**src/rtl/alu_pkg.sv**
```systemverilog
// ----------------------------------------------------------------------------
// alu_pkg
// Shared definitions for the alu_pipe block:
//   - opcode_e   : 4-bit operation encoding, all 16 codes named
//   - flag_cls_e : which architectural flags an operation updates when its
//                  result is handed off
//   - flag_class : maps an opcode to its flag-update class
// ----------------------------------------------------------------------------
package alu_pkg;

    typedef enum logic [3:0] {
        OP_ADD    = 4'h0,
        OP_SUB    = 4'h1,
        OP_XOR    = 4'h2,
        OP_RED    = 4'h3,
        OP_SLL    = 4'h4,
        OP_SRA    = 4'h5,
        OP_ROR    = 4'h6,
        OP_PADDSB = 4'h7,
        OP_ADDR0  = 4'h8,
        OP_ADDR1  = 4'h9,
        OP_RSV_A  = 4'hA,
        OP_RSV_B  = 4'hB,
        OP_RSV_C  = 4'hC,
        OP_RSV_D  = 4'hD,
        OP_RSV_E  = 4'hE,
        OP_RSV_F  = 4'hF
    } opcode_e;

    typedef enum logic [1:0] {
        FCLS_NONE = 2'd0,   // flags untouched
        FCLS_Z    = 2'd1,   // zero flag only
        FCLS_NZV  = 2'd2    // negative, zero and overflow
    } flag_cls_e;

    function automatic flag_cls_e flag_class(input opcode_e op);
        flag_cls_e cls;
        cls = FCLS_NONE;
        case (op)
            OP_ADD, OP_SUB:                 cls = FCLS_NZV;
            OP_XOR, OP_SLL, OP_SRA, OP_ROR: cls = FCLS_Z;
            default:                        cls = FCLS_NONE;
        endcase
        return cls;
    endfunction

endpackage

```
**src/rtl/alu_shifter.sv**
```systemverilog
// ----------------------------------------------------------------------------
// alu_shifter
// Purely combinational shift/rotate unit used by alu_pipe.
//   op  : opcode; OP_SLL shifts left, OP_SRA shifts right arithmetic,
//         OP_ROR rotates right; any other code passes a through
//   a   : operand to shift
//   amt : shift/rotate amount (0 passes a unchanged)
//   y   : result
// ----------------------------------------------------------------------------
module alu_shifter
    import alu_pkg::*;
#(
    parameter int WIDTH = 16,
    parameter int SHW   = $clog2(WIDTH)
) (
    input  logic [3:0]       op,
    input  logic [WIDTH-1:0] a,
    input  logic [SHW-1:0]   amt,
    output logic [WIDTH-1:0] y
);

    always_comb begin
        y = a;
        case (op)
            OP_SLL: y = a << amt;
            OP_SRA: y = $signed(a) >>> amt;
            // With amt = 0 the left term shifts by WIDTH and vanishes.
            OP_ROR: y = (a >> amt) | (a << (WIDTH - int'(amt)));
            default: y = a;
        endcase
    end

endmodule

```
**src/rtl/alu_pipe.sv**
```systemverilog
// ----------------------------------------------------------------------------
// alu_pipe
// Two-stage ALU with valid/ready handshakes on both sides.
//   S1 captures opcode and operands; S2 holds the computed result.
//   Architectural flags (N/Z/V) change only when a result is handed off.
//
// Ports
//   clk, rst             : clock, asynchronous active-high reset
//   in_valid, in_ready   : input handshake
//   opcode               : operation select (see alu_pkg::opcode_e)
//   alu_in1, alu_in2     : operands
//   out_valid, out_ready : output handshake
//   alu_out, error       : result and unsupported-opcode flag
//   n_flag, z_flag, v_flag : architectural flags
//
// Configuration
//   ALU_PIPE_PADDSB_EN : when defined, opcode 0111 performs a per-nibble
//                        signed saturating add; otherwise it is an error op.
// ----------------------------------------------------------------------------
module alu_pipe
    import alu_pkg::*;
#(
    parameter int WIDTH = 16,
    parameter int SHW   = $clog2(WIDTH)
) (
    input  logic             clk,
    input  logic             rst,
    input  logic             in_valid,
    output logic             in_ready,
    input  logic [3:0]       opcode,
    input  logic [WIDTH-1:0] alu_in1,
    input  logic [WIDTH-1:0] alu_in2,
    output logic             out_valid,
    input  logic             out_ready,
    output logic [WIDTH-1:0] alu_out,
    output logic             error,
    output logic             n_flag,
    output logic             z_flag,
    output logic             v_flag
);

    // Returns {overflow, saturated result}.
    function automatic logic [WIDTH:0] sat_addsub(input logic [WIDTH-1:0] a,
                                                  input logic [WIDTH-1:0] b,
                                                  input logic             sub);
        logic signed [WIDTH:0] ax;
        logic signed [WIDTH:0] bx;
        logic signed [WIDTH:0] s;
        logic [WIDTH-1:0]      r;
        logic                  ovf;
        ax  = $signed({a[WIDTH-1], a});
        bx  = $signed({b[WIDTH-1], b});
        s   = sub ? (ax - bx) : (ax + bx);
        ovf = s[WIDTH] ^ s[WIDTH-1];
        if (!ovf)
            r = s[WIDTH-1:0];
        else if (s[WIDTH])
            r = {1'b1, {(WIDTH-1){1'b0}}};
        else
            r = {1'b0, {(WIDTH-1){1'b1}}};
        return {ovf, r};
    endfunction

    // Signed sum of every nibble of both operands. The magnitude is at most
    // 4*WIDTH, which always fits in WIDTH signed bits for WIDTH >= 8.
    function automatic logic [WIDTH-1:0] red_sum(input logic [WIDTH-1:0] a,
                                                 input logic [WIDTH-1:0] b);
        logic signed [WIDTH-1:0] acc;
        acc = '0;
        for (int i = 0; i < WIDTH/4; i++) begin
            acc = acc + $signed({{(WIDTH-4){a[4*i+3]}}, a[4*i +: 4]})
                      + $signed({{(WIDTH-4){b[4*i+3]}}, b[4*i +: 4]});
        end
        return acc;
    endfunction

`ifdef ALU_PIPE_PADDSB_EN
    function automatic logic [WIDTH-1:0] paddsb(input logic [WIDTH-1:0] a,
                                                input logic [WIDTH-1:0] b);
        logic [WIDTH-1:0] r;
        logic signed [4:0] s;
        r = '0;
        for (int i = 0; i < WIDTH/4; i++) begin
            s = $signed({a[4*i+3], a[4*i +: 4]}) + $signed({b[4*i+3], b[4*i +: 4]});
            if (s[4] ^ s[3])
                r[4*i +: 4] = s[4] ? 4'h8 : 4'h7;
            else
                r[4*i +: 4] = s[3:0];
        end
        return r;
    endfunction
`endif

    logic             vld_p1;
    opcode_e          op_p1;
    logic [WIDTH-1:0] a_p1;
    logic [WIDTH-1:0] b_p1;

    logic             vld_p2;
    logic [WIDTH-1:0] res_p2;
    logic             err_p2;
    flag_cls_e        fcls_p2;
    logic             n_p2;
    logic             z_p2;
    logic             v_p2;

    logic             s1_adv;
    logic             take;
    logic [WIDTH-1:0] shift_y;
    logic [WIDTH-1:0] res_c;
    logic             err_c;
    logic             v_c;

    assign s1_adv   = !vld_p2 || out_ready;
    assign in_ready = !vld_p1 || s1_adv;
    assign take     = vld_p2 && out_ready;

    // ---- S1: operand capture ----
    always_ff @(posedge clk or posedge rst) begin
        if (rst)
            vld_p1 <= 1'b0;
        else if (in_ready)
            vld_p1 <= in_valid;
    end

    always_ff @(posedge clk) begin
        if (in_valid && in_ready) begin
            op_p1 <= opcode_e'(opcode);
            a_p1  <= alu_in1;
            b_p1  <= alu_in2;
        end
    end

    alu_shifter #(
        .WIDTH (WIDTH),
        .SHW   (SHW)
    ) u_shifter (
        .op  (op_p1),
        .a   (a_p1),
        .amt (b_p1[SHW-1:0]),
        .y   (shift_y)
    );

    always_comb begin
        res_c = '0;
        err_c = 1'b0;
        v_c   = 1'b0;
        case (op_p1)
            OP_ADD:                 {v_c, res_c} = sat_addsub(a_p1, b_p1, 1'b0);
            OP_SUB:                 {v_c, res_c} = sat_addsub(a_p1, b_p1, 1'b1);
            OP_XOR:                 res_c = a_p1 ^ b_p1;
            OP_RED:                 res_c = red_sum(a_p1, b_p1);
            OP_SLL, OP_SRA, OP_ROR: res_c = shift_y;
`ifdef ALU_PIPE_PADDSB_EN
            OP_PADDSB:              res_c = paddsb(a_p1, b_p1);
`endif
            OP_ADDR0, OP_ADDR1:     res_c = a_p1 + b_p1;
            default:                err_c = 1'b1;
        endcase
    end

    // ---- S2: result register ----
    always_ff @(posedge clk or posedge rst) begin
        if (rst) begin
            vld_p2 <= 1'b0;
            res_p2 <= '0;
            err_p2 <= 1'b0;
        end else if (s1_adv) begin
            vld_p2 <= vld_p1;
            if (vld_p1) begin
                res_p2 <= res_c;
                err_p2 <= err_c;
            end
        end
    end

    // Candidate flag values travel with the result and are committed only
    // when the consumer takes it.
    always_ff @(posedge clk) begin
        if (s1_adv && vld_p1) begin
            fcls_p2 <= flag_class(op_p1);
            n_p2    <= res_c[WIDTH-1];
            z_p2    <= (res_c == '0);
            v_p2    <= v_c;
        end
    end

    // ---- Output handshake: architectural flags ----
    always_ff @(posedge clk or posedge rst) begin
        if (rst) begin
            n_flag <= 1'b0;
            z_flag <= 1'b0;
            v_flag <= 1'b0;
        end else if (take) begin
            case (fcls_p2)
                FCLS_NZV: begin
                    n_flag <= n_p2;
                    z_flag <= z_p2;
                    v_flag <= v_p2;
                end
                FCLS_Z:  z_flag <= z_p2;
                default: ;
            endcase
        end
    end

    assign out_valid = vld_p2;
    assign alu_out   = res_p2;
    assign error     = err_p2;

endmodule

```
**config.mk**
```make
export PLATFORM = asap7
export DESIGN_NAME = alu_pipe
export DESIGN_NICKNAME = d
export VERILOG_FILES = /design/src/rtl/alu_pkg.sv /design/src/rtl/alu_shifter.sv /design/src/rtl/alu_pipe.sv
export SDC_FILE = /design/constraint.sdc
export NUM_CORES = 1
export LEC_CHECK = 0
export BUFFER_PORTS_ARGS = -buffer_cell BUFx2_ASAP7_75t_R
export CORE_MARGIN = 1.2
export CORE_UTILIZATION = 40
export CORNER = BC
export CTS_BUF_LIST = BUFx2_ASAP7_75t_R
export CTS_CLUSTER_SIZE = 20
export DETAILED_ROUTE_END_ITERATION = 8
export PLACE_DENSITY = 0.62
export SLEW_MARGIN = 25
export SYNTH_ARGS = -nofsm -noshare
export SYNTH_HDL_FRONTEND = slang
export SYNTH_SLANG_ARGS = --single-unit
```
**constraint.sdc**
```tcl
# times in ps, capacitances in fF
create_clock -name clk -period 1085 [get_ports clk]
set_input_delay 54.25 -clock clk [delete_from_list [all_inputs] [get_ports clk]]
set_output_delay 54.25 -clock clk [all_outputs]
set_load 3 [all_outputs]
```
==> run summary, run 1 <==
Synthesized area per cell: 0.117 um^2
Library cells used by synthesis: 55
Hold slack: 13.7 ps
Cell chosen for the clock root: BUFx2
Port Buf Inserts: 61
Number of cell rows: 64
Aggregate global routing overflow: 0
Post-synth top area cell: DFFHQNx1
Min cycle time layout: 644 ps
Count of TritonRoute iterations in the first routing pass: 5
Worst-case vdd ir drop: 0.00271 V
Overall power consumption: 837 uW
GRT Util Overall: 0.104
Total number of nets in the final design: 1119
Power density over the cells: 6700 nW/um^2
Final wirelength: 3430 um
Worst hold stages: 2
Filler cell count in the final layout: 1543
Routability congestion estimate from global placement: 0.654
Setup TNS: 0 ps
Main flop type after synthesis: DFFHQNx1
Hold buffers post-CTS: 0
Via-to-Cell Ratio: 8.61
Largest net degree at the start of global routing: 75
Number of warnings issued by yosys: 1
Post-CTS Resized: 0
TritonCTS clock tree: done
Count of mapped cells out of synthesis: 1043
Clk sinks: 63
Count of buffers added by post-CTS timing repair for setup: 0
Bufs on Longest Clock Path: 2
Worst slew slack as a fraction of its limit: 0.448
Ports placed on the boundary: 62
Kind of launch point of the worst setup path: flop
Number of max-slew violations in the final report: 0
DRT antenna net count: 0
Number of global-route vias before repair: 8534
Initial cell density of the core: 0.405
Wire length of the first global-routing pass: 5050 um
Required time at the worst-slack endpoint: 1129 ps
Arrival @ worst endpoint: 687 ps
Area Overhead vs Synth: 2.57%
Setup violations, final: 0
Share of the yosys chip area belonging to registers: 0.167
Share of flip-flops with an asynchronous set or reset: 0.349
Crit path capture type: flop
Synth Register Bits: 63
Clock edge transition at the registers on the reported setup and hold paths: 24 ps
Number of H-tree levels: 3
DRC violations left: 0
Final critical-path share of the clock period: 0.593
Die ar.: 394 um^2
Fin. Hold Viols: 0
Run status: finished clean
Number of maximum-capacitance violations: 0
Placed wire-length estimate: 2680 um
WL/cell: 2.89 um
Most frequent cell after synthesis: AO21x1
Antenna cells: 0
Number of DRC markers in iteration 0: 349
Setup repair after global routing missed its margin: no
Via Count: 10200
R2R depth: 18
Fmax: 1550 MHz
Share of cells above drive strength 1: 0.388
Die extent in y: 19.9 um
Setup clock skew after layout: 4.44 ps
Synth Cell Area: 122 um^2
Type of the tightest min-delay check: in -> reg
Critical path start-end classification: reg -> reg
Most frequent cells after synthesis: AO21x1, INVx1, OA211x2
Die Wd: 19.9 um
Top post-synthesis cells by area: DFFHQNx1, DFFASRHQNx1, OA211x2
Clock latency on the worst-skew pair: 49 ps
Fraction of post-synthesis cell area in the top cell type by area: 0.0982
Number of buffers added by the clock tree synthesis step: 9
Lkg Pwr: 0.0789 uW
Slew at the pin closest to its max-slew limit: 177 ps
Area of the core region: 300 um^2
Maximum fanout count along the critical path: 12
==> area by class of cell <==
cell class	instances	area, um^2	area share
Tap cell	128	3.73	0.0299
Clock buffer	10	0.729	0.00583
Clock inverter	6	0.350	0.00280
Sequential cell	63	20.3	0.163
Inverter	90	4.02	0.0322
Timing Repair Buffer	66	4.88	0.0391
Multi-Input combinational cell	799	89.9	0.720
Tie cell	22	0.962	0.00770
==> worst max-delay path, stage by stage, from the launching register on <==
cell,delay (ps)
DFFHQNx1,80
FAx1,80
INVx1,31
FAx1,34
INVx1,14
FAx1,44
FAx1,57
INVx1,20
FAx1,25
MAJx2,28
MAJx2,21
AND2x2,15
NAND3x1,17
AND3x1,35
AND4x1,27
AND4x1,25
AND5x1,31
AND5x1,31
AO31x2,16
==> placed cells by master, fill, tap and decap left out, types with 20 or more instances in the layout <==
master        n
AND2x2       57
AND3x1       25
AND4x1       23
AO21x1       92
AO221x1      20
AOI21x1      22
BUFx2        71
DFFASRHQNx1  22
DFFHQNx1     39
FAx1         28
INVx1        85
MAJx2        21
NAND2x1      59
NOR2x1       64
OA211x2      71
OA21x2       61
OAI21x1      21
OR2x2        31
OR3x1        42
TIEHIx1      22
XNOR2x2      38
==> final timing paths <==
check | from | endpoint | slack [ps]
max | a_p1[15]$_DFFE_PP_ | z_p2$_DFFE_PP_ | 441
min | out_ready | out_valid$_DFFE_PP0P_ | 14
max reg2reg | a_p1[15]$_DFFE_PP_ | z_p2$_DFFE_PP_ | 441
min reg2reg | v_p2$_SDFFCE_PN0P_ | v_p2$_SDFFCE_PN0P_ | 39
max in group asynchronous | rst | error$_DFFE_PP0P_ | 1025
min in group asynchronous | rst | z_flag$_DFFE_PP0P_ | 34
==> metal layers <==
metal	part of all wire	wire [um]	up-vias	GRT usage
M2	0.38	1290	5630	0.256
M3	0.46	1560	833	0.197
M1	-	-	3659	-
M6	0.0015	5	0	0
M4	0.14	485	65	0.0352
M5	0.025	85	2	0.0195
M7	0	0	-	0
==> cells by family (layout without fill, tap and decap cells) <==
family                     Yosys count  in the layout  synth area share
xor gates and xnor gates            54             54            0.0712
other                                1             22          0.000359
buffers and inverters              180            172            0.0947
and+or+nand+nor                    344            344             0.261
adders and majority gates           49             49            0.0695
AOI/OAI and AO/OA                  352            352             0.336
DFF                                 63             63             0.167
==> power by group <==
part / switching (uW) / internal (uW) / total (uW) / leakage [uW]
Combinational: 314 / 317 / 632 / 0.0692
Clock: 32.2 / 14.0 / 46.2 / 0.000631
Sequential: 39.2 / 120 / 159 / 0.00909
==> registers in the layout, summed over array words and instances (netlist names) <==
signal / count
v_flag: 1
z_flag: 1
out_valid: 1
vld_p1: 1
z_p2: 1
n_flag: 1
error: 1
b_p1: 16
alu_out: 16
op_p1: 4
v_p2: 1
fcls_p2: 2
a_p1: 16
n_p2: 1
==> through the flow <==
step                instance area (um^2)  instances   util  setup WS [ps]
global route                         125       1184  0.416            424
floorplan                            123       1064      -            507
global placement                     124       1168  0.412            453
detailed placement                   124       1168  0.412            444
CTS                                  125       1184  0.416            447
finish                               125       1184  0.416            441
(Power assumes the default switching activity.)
==> run 2, diff against run 1 <==
--- a/config.mk
+++ b/config.mk
@@ -5,6 +5,7 @@
 export SDC_FILE = /design/constraint.sdc
 export NUM_CORES = 1
 export LEC_CHECK = 0
+export ABC_AREA = 1
 export BUFFER_PORTS_ARGS = -buffer_cell BUFx2_ASAP7_75t_R
 export CORE_MARGIN = 1.2
 export CORE_UTILIZATION = 40
==> constraint.sdc (replaced) <==
# times in ps, capacitances in fF
create_clock -name clk -period 650 [get_ports clk]
set_input_delay 32.5 -clock clk [delete_from_list [all_inputs] [get_ports clk]]
set_output_delay 32.5 -clock clk [all_outputs]
set_load 3 [all_outputs]
==> run 2 against run 1 <==
Count of clock-buffer cells in the layout did not move. Hold slack got worse by 10 ps. Global-route usage fell by 0.32 points. Setup slack got worse by 360 ps. Sequential power rose by 44%. Largest cell class unchanged.
==> run summary, run 2 <==
Total M3 wirelength after detailed routing: 1630 um
Placed wire-length estimate: 2890 um
Min cycle time layout: 571 ps
WL/cell: 2.46 um
Area of the core region: 313 um^2
Via-to-Cell Ratio: 7.33
Final wirelength: 3450 um
Synth Cell Area: 128 um^2
Lkg Pwr: 0.0826 uW
Share of cells above drive strength 1: 0.197
Cell chosen for the clock root: BUFx2
Number of cell rows: 65
Number of warnings issued by yosys: 1
Number of buffer and inverter instances along the worst setup path: 2
Fin. Hold Viols: 0
Area Overhead vs Synth: 5.80%
Top post-synthesis cells by area: NAND2x1, NOR2x1, DFFHQNx1
Wire length of the first global-routing pass: 5150 um
Via Count: 10300
Setup repair after global routing missed its margin: no
Library cells used by synthesis: 43
Number of max-slew violations in the final report: 0
Number of maximum-capacitance violations: 0
Setup ws final: 78.9 ps
Largest net degree at the start of global routing: 42
Bufs on Longest Clock Path: 2
Setup TNS: 0 ps
Slowest-stage cell, CP: FAx1
GRT Util Overall: 0.101
Routed length on M4: 366 um
Main flop type after synthesis: DFFHQNx1
Count of mapped cells out of synthesis: 1206
Initial cell density of the core: 0.409
Largest delay contributor family on the critical path: adder cells
Post-route cell area: 135 um^2
Area occupied by registers: 20.3 um^2
Fmax: 1750 MHz
Count of buffers added by post-CTS timing repair for setup: 0
Detailed-routing wirelength on M2: 1380 um
Most frequent cells after synthesis: NAND2x1, NOR2x1, INVx1
Synth Register Bits: 63
Core Util, Final: 0.433
Share of the yosys chip area belonging to registers: 0.159
Power density over the cells: 10500 nW/um^2
Pre-CTS setup slack: 71.6 ps
Number of DRC markers in iteration 0: 208
Die Wd: 20.3 um
Ports placed on the boundary: 62
TritonCTS clock tree: done
Arrival @ worst endpoint: 622 ps
Maximum fanout count along the critical path: 9
Type of the tightest min-delay check: in -> reg
Fraction of post-synthesis cell area in the top cell type by area: 0.122
Cells along the critical path: FAx1 > FAx1 > FAx1 > FAx1 > XOR2x2 > NAND2x1 > AOI21x1 > XOR2x2 > NOR2x1 > INVx1 > NAND2x1 > INVx2 > NOR3x1 > NAND3x1 > NOR2x1 > NAND2x1 > NOR2x1 > NAND2x1 > OAI21x1
Most frequent standard cell in the layout excluding fill and tap cells: NAND2x1
Number of H-tree levels: 3
Final critical-path share of the clock period: 0.879
Required time at the worst-slack endpoint: 701 ps
Synthesized area per cell: 0.106 um^2
Clk sinks: 63
Share of flip-flops with an asynchronous set or reset: 0.349
Filler cell count in the final layout: 1721
Critical path start-end classification: reg -> reg
Post-synth top area cell: NAND2x1
Number of buffers added by the clock tree synthesis step: 9
Multi-input gate area: 94.9 um^2
Placed Area: 133 um^2
Total number of nets in the final design: 1332
Port Buf Inserts: 61
Die ar.: 411 um^2
DRT antenna net count: 0
Routability congestion estimate from global placement: 0.639
Worst-case vdd ir drop: 0.00356 V
Die extent in y: 20.3 um
Most frequent cell after synthesis: NAND2x1
Count of TritonRoute iterations in the first routing pass: 4
Hold slack: 3.17 ps
Slew at the pin closest to its max-slew limit: 140 ps
Largest stage delay on the critical path: 87 ps
Setup clock skew after layout: 5.62 ps
Crit path capture type: flop
Kind of launch point of the worst setup path: flop
DRC violations left: 0
Aggregate global routing overflow: 0
Clock edge transition at the registers on the reported setup and hold paths: 28 ps
Number of global-route vias before repair: 9044
Setup violations, final: 0
Commonest non-fill, non-tap cells in the layout: NAND2x1, NOR2x1, INVx1, AO21x1, OAI21x1
Run status: finished clean
Clock latency on the worst-skew pair: 50 ps
Worst slew slack as a fraction of its limit: 0.563
Antenna cells: 0
run 2: area by class of cell:
class | count | area share
multi-input cells | 914 | 0.702
flip-flops and latches | 63 | 0.150
inverters | 175 | 0.0592
repair buffers | 79 | 0.0452
well taps | 130 | 0.0280
tie cells | 22 | 0.00711
clock buffers | 10 | 0.00539
clock inverters | 6 | 0.00334
run 2: timing repair:
| action | 4_1_cts | 5_1_grt |
|---|---|---|
| hold endpoints to repair | 6 | 0 |
| setup endpoints to repair | 0 | 0 |
| hold buffers | 6 | 0 |
| resized for setup | 0 | 0 |
run 2: metal layers:
metal | share of wire | track usage | vias to the layer above
M1 | - | - | 3900
M2 | 0.40 | 0.246 | 5666
M3 | 0.47 | 0.199 | 637
M4 | 0.11 | 0.0266 | 58
M5 | 0.021 | 0.0173 | 0
M6 | 0 | 0 | 0
M7 | 0 | 0 | -
run 2: path summary, 6_finish.rpt:
path / start / end / slack, ps / cells after the start
setup / recovery: a_p1[15]$_DFFE_PP_ / z_p2$_DFFE_PP_ / 79 / 19
hold / removal: alu_in2[4] / b_p1[4]$_DFFE_PP_ / 3 / 3
setup reg to reg: a_p1[15]$_DFFE_PP_ / z_p2$_DFFE_PP_ / 79 / 19
hold reg to reg: n_p2$_DFFE_PP_ / n_flag$_DFFE_PP0P_ / 39 / 2
max in group asynchronous: rst / alu_out[5]$_DFFE_PP0P_ / 611 / 2
min in group asynchronous: rst / v_flag$_DFFE_PP0P_ / 9 / 2
run 2: metrics by stage:
| stage | total power (uW) | cells |
|---|---|---|
| after global routing | 1480 | 1399 |
| after CTS | 1420 | 1397 |
| after floorplan | 1200 | 1227 |
| after detailed placement | 1330 | 1375 |
| after global placement | 1330 | 1375 |
| final | 1420 | 1399 |
run 2: where the power goes:
part           switching [uW]  internal [uW]  total (uW)
Combinational             674            435        1110
Clock                    61.1           25.4        86.5
Sequential               39.3            190         229
run 2: logic make-up after synthesis:
logic type | after synthesis | share of synthesized area
XOR/XNOR | 33 | 0.0414
other | 1 | 0.000342
adder cells (fa/ha/maj) | 32 | 0.0488
flip-flops | 63 | 0.159
buffers and inverters | 228 | 0.0984
AO/OA/AOI/OAI | 347 | 0.291
AND/OR/NAND/NOR | 502 | 0.361
run 2: worst min-delay path: stages:
cell and delay, ps:
BUFx2 10, AND3x1 11, AO21x1 12
==> run 3, diff against run 2 <==
--- a/config.mk
+++ b/config.mk
@@ -13,8 +13,10 @@
 export CTS_BUF_LIST = BUFx2_ASAP7_75t_R
 export CTS_CLUSTER_SIZE = 20
 export DETAILED_ROUTE_END_ITERATION = 8
-export PLACE_DENSITY = 0.62
+export PLACE_DENSITY = 0.61
 export SLEW_MARGIN = 25
 export SYNTH_ARGS = -nofsm -noshare
 export SYNTH_HDL_FRONTEND = slang
+export SYNTH_HIERARCHICAL = 1
+export SYNTH_MINIMUM_KEEP_SIZE = 0
 export SYNTH_SLANG_ARGS = --single-unit
==> run 3 against run 2 <==
Wire length rose by 1.2%. Critical path type unchanged. Clock power fell by 10%. Sequential power rose by 3%. Die area rose by 4.7%. Cell count rose by 3.6%.
==> run summary, run 3 <==
Start point of the critical path: a_p1[2]$_DFFE_PP_
Aggregate global routing overflow: 0
Run status: finished clean
Share of flip-flops with an asynchronous set or reset: 0.349
DRC violations left: 0
Bufs on Longest Clock Path: 2
Total M3 wirelength after detailed routing: 1630 um
Synth Register Bits: 63
Setup TNS: 0 ps
Die ar.: 431 um^2
Post-CTS Resized: 0
Inst Count DP: 1432
Most frequent standard cell in the layout excluding fill and tap cells: NAND2x1
Number of global-route vias before repair: 9207
Power dissipated by switching net loads: 802 uW
Worst-case vdd ir drop: 0.00424 V
Main flop type after synthesis: DFFHQNx1
Detailed-routing wirelength on M2: 1450 um
Int Pwr: 652 uW
Switching Share: 0.552
R2R depth: 20
Share of cells above drive strength 1: 0.174
WL/cell: 2.41 um
Parity-gate share of the synthesized area counting xor and xnor cells: 0.0357
Cell chosen for the clock root: BUFx2
Register-to-register setup slack: 52 ps
Die Wd: 20.8 um
Sequential group share of total power: 0.162
Compound-Gate Fraction of Synth Area: 0.306
Clock group share of total power: 0.053
Power density over the cells: 10300 nW/um^2
Worst slew slack as a fraction of its limit: 0.348
Number of warnings issued by yosys: 33
Setup clock skew after layout: 4.92 ps
Count of TritonRoute iterations in the first routing pass: 4
Final wirelength: 3490 um
Count of mapped cells out of synthesis: 1258
Total number of nets in the final design: 1380
Number of maximum-capacitance violations: 0
Combinational group share of total power: 0.785
Non-filler instance count after layout: 1450
Number of buffers added by the clock tree synthesis step: 9
Setup repair after global routing missed its margin: no
Most frequent cells after synthesis: NAND2x1, INVx1, NOR2x1
Library cells used by synthesis: 45
Antenna cells: 0
Largest net degree at the start of global routing: 38
Clk sinks: 63
Share of the yosys chip area belonging to registers: 0.151
Ports placed on the boundary: 62
Fmax: 1670 MHz
Fraction of post-synthesis cell area in the top cell type by area: 0.123
Area Overhead vs Synth: 4.87%
Maximum fanout count along the critical path: 8
Filler cell count in the final layout: 1796
Arrival @ worst endpoint: 630 ps
Number of max-slew violations in the final report: 0
Post-synth top area cell: NAND2x1
Synthesized-area fraction occupied by adder cells: 0.0478
Kind of launch point of the worst setup path: flop
Lkg Pwr: 0.0847 uW
Clock latency on the worst-skew pair: 48 ps
Min cycle time layout: 598 ps
Wire length of the first global-routing pass: 5250 um
Routability congestion estimate from global placement: 0.630
Port Buf Inserts: 61
Required time at the worst-slack endpoint: 682 ps
Routed length on M4: 376 um
Placed wire-length estimate: 2890 um
Setup violations, final: 0
Worst R2R Start: a_p1[2]$_DFFE_PP_
Critical R2R Capture: alu_out[14]$_DFFE_PP0P_
Slew at the pin closest to its max-slew limit: 209 ps
Type of the tightest min-delay check: in -> reg
Top post-synthesis cells by area: NAND2x1, NOR2x1, AOI21x1
Critical path start-end classification: reg -> reg
DRT antenna net count: 0
Die extent in y: 20.8 um
Number of H-tree levels: 3
TritonCTS clock tree: done
GRT Util Overall: 0.0973
Initial cell density of the core: 0.407
Clock edge transition at the registers on the reported setup and hold paths: 25 ps
Via-to-Cell Ratio: 7.24
Crit path capture type: flop
Capturing instance or port of the critical path: alu_out[14]$_DFFE_PP0P_
Synth Cell Area: 135 um^2
Fin. Hold Viols: 0
Area of the core region: 331 um^2
Most frequent cell after synthesis: NAND2x1
Via Count: 10500
Final critical-path share of the clock period: 0.920
Commonest non-fill, non-tap cells in the layout: NAND2x1, INVx1, NOR2x1, AOI21x1, OAI21x1
Area share of and/or/nand/nor cells after synthesis: 0.360
Combinational family with the most area after synthesis: simple AND/OR/NAND/NOR gates
Number of DRC markers in iteration 0: 187
Synthesized area per cell: 0.107 um^2
Number of cell rows: 67
==> run 3: changes by cell type after synthesis, sizes merged, moves of 5 or more <==
| cell | previous run | this run |
|---|---|---|
| NOR2 | 180 | 167 |
| OAI21 | 93 | 108 |
| OA21 | 39 | 26 |
| NOR3 | 10 | 17 |
| NAND3 | 13 | 18 |
| NAND2 | 181 | 196 |
| AO21 | 112 | 101 |
| AOI21 | 85 | 109 |
| AOI22 | 4 | 12 |
| INV | 175 | 193 |
| AND2 | 45 | 40 |
==> run 3: final cells by class <==
type,count,area (um^2),area share
tap,134,3.91,0.0276
inverter,193,8.78,0.0621
multi-input combinational,952,101,0.715
sequential,63,20.3,0.144
clock inverter,7,0.408,0.00289
tie,22,0.962,0.00681
clock buffer,9,0.656,0.00464
timing repair buffer,70,5.21,0.0368
==> run 3: metrics by stage <==
step	hold slack (ps)	utilization	setup slack [ps]	total power (uW)	instance area (um^2)
global placement	36.7	0.423	72.5	1370	140
floorplan	35.3	-	107	1250	136
detailed placement	37.8	0.423	65.7	1370	140
finish	3.90	0.427	52.0	1450	141
CTS	2.24	0.427	56.8	1450	141
global route	0.992	0.427	35.0	1510	141
==> run 3: what timing repair did <==
| item | 4_1_cts | 5_1_grt |
|---|---|---|
| hold buffers | 2 | 0 |
| setup buffers | 0 | 0 |
| endpoints found under the setup margin | 0 | 0 |
| endpoints found under the hold margin | 2 | 0 |
==> run 3: how the worst min path moves through the flow <==
stage / cells past startpoint / endpoint / from / slack, ps
2_1_floorplan: 1 / v_p2$_SDFFCE_PN0P_ / v_p2$_SDFFCE_PN0P_ / 35
4_1_cts: 3 / b_p1[12]$_DFFE_PP_ / alu_in2[12] / 2
3_5_place_dp: 1 / v_p2$_SDFFCE_PN0P_ / v_p2$_SDFFCE_PN0P_ / 38
5_1_grt: 3 / a_p1[13]$_DFFE_PP_ / alu_in1[13] / 1
3_3_place_gp: 1 / v_p2$_SDFFCE_PN0P_ / v_p2$_SDFFCE_PN0P_ / 37
6_report: 3 / a_p1[13]$_DFFE_PP_ / alu_in1[13] / 4
==> run 3: kinds of logic after synthesis <==
kind of cell / Yosys count
fa+ha+maj: 33
other cells: 1
compound gates: 375
simple gates: 514
buf+inv: 242
xor+xnor: 30
flops: 63
==> run 3: layer usage <==
metal / vias up / share of wire / global-route usage
M1: 4078 / - / -
M2: 5807 / 0.42 / 0.249
M3: 570 / 0.47 / 0.188
M4: 47 / 0.11 / 0.0253
M5: 0 / 0.0089 / 0.00924
M6: 0 / 0 / 0
M7: - / 0 / 0
==> run 3: power groups by stage <==
stage | clock (uW) | combinational (uW) | sequential, uW
final | 77.6 | 1140 | 235
after global routing | 84.2 | 1190 | 237
after CTS | 79.0 | 1130 | 235
after detailed placement | 0 | 1130 | 240
after global placement | 0 | 1130 | 239
after floorplan | 0 | 1020 | 228
==> run 3: worst max-delay path, cell delays in order, from the launching register on <==
cell and delay (ps):
DFFHQNx1 67, INVx1 42, FAx1 56, FAx1 39, INVx1 14, FAx1 52, FAx1 75, NOR2x1 23
FAx1 28, INVx1 11, NAND2x1 16, AOI21x1 13, XOR2x2 23, AOI21x1 17, NAND2x2 18, OA211x2 31
INVx1 8, AOI21x1 8, NAND3x1 17, INVx1 9, AOI21x1 9
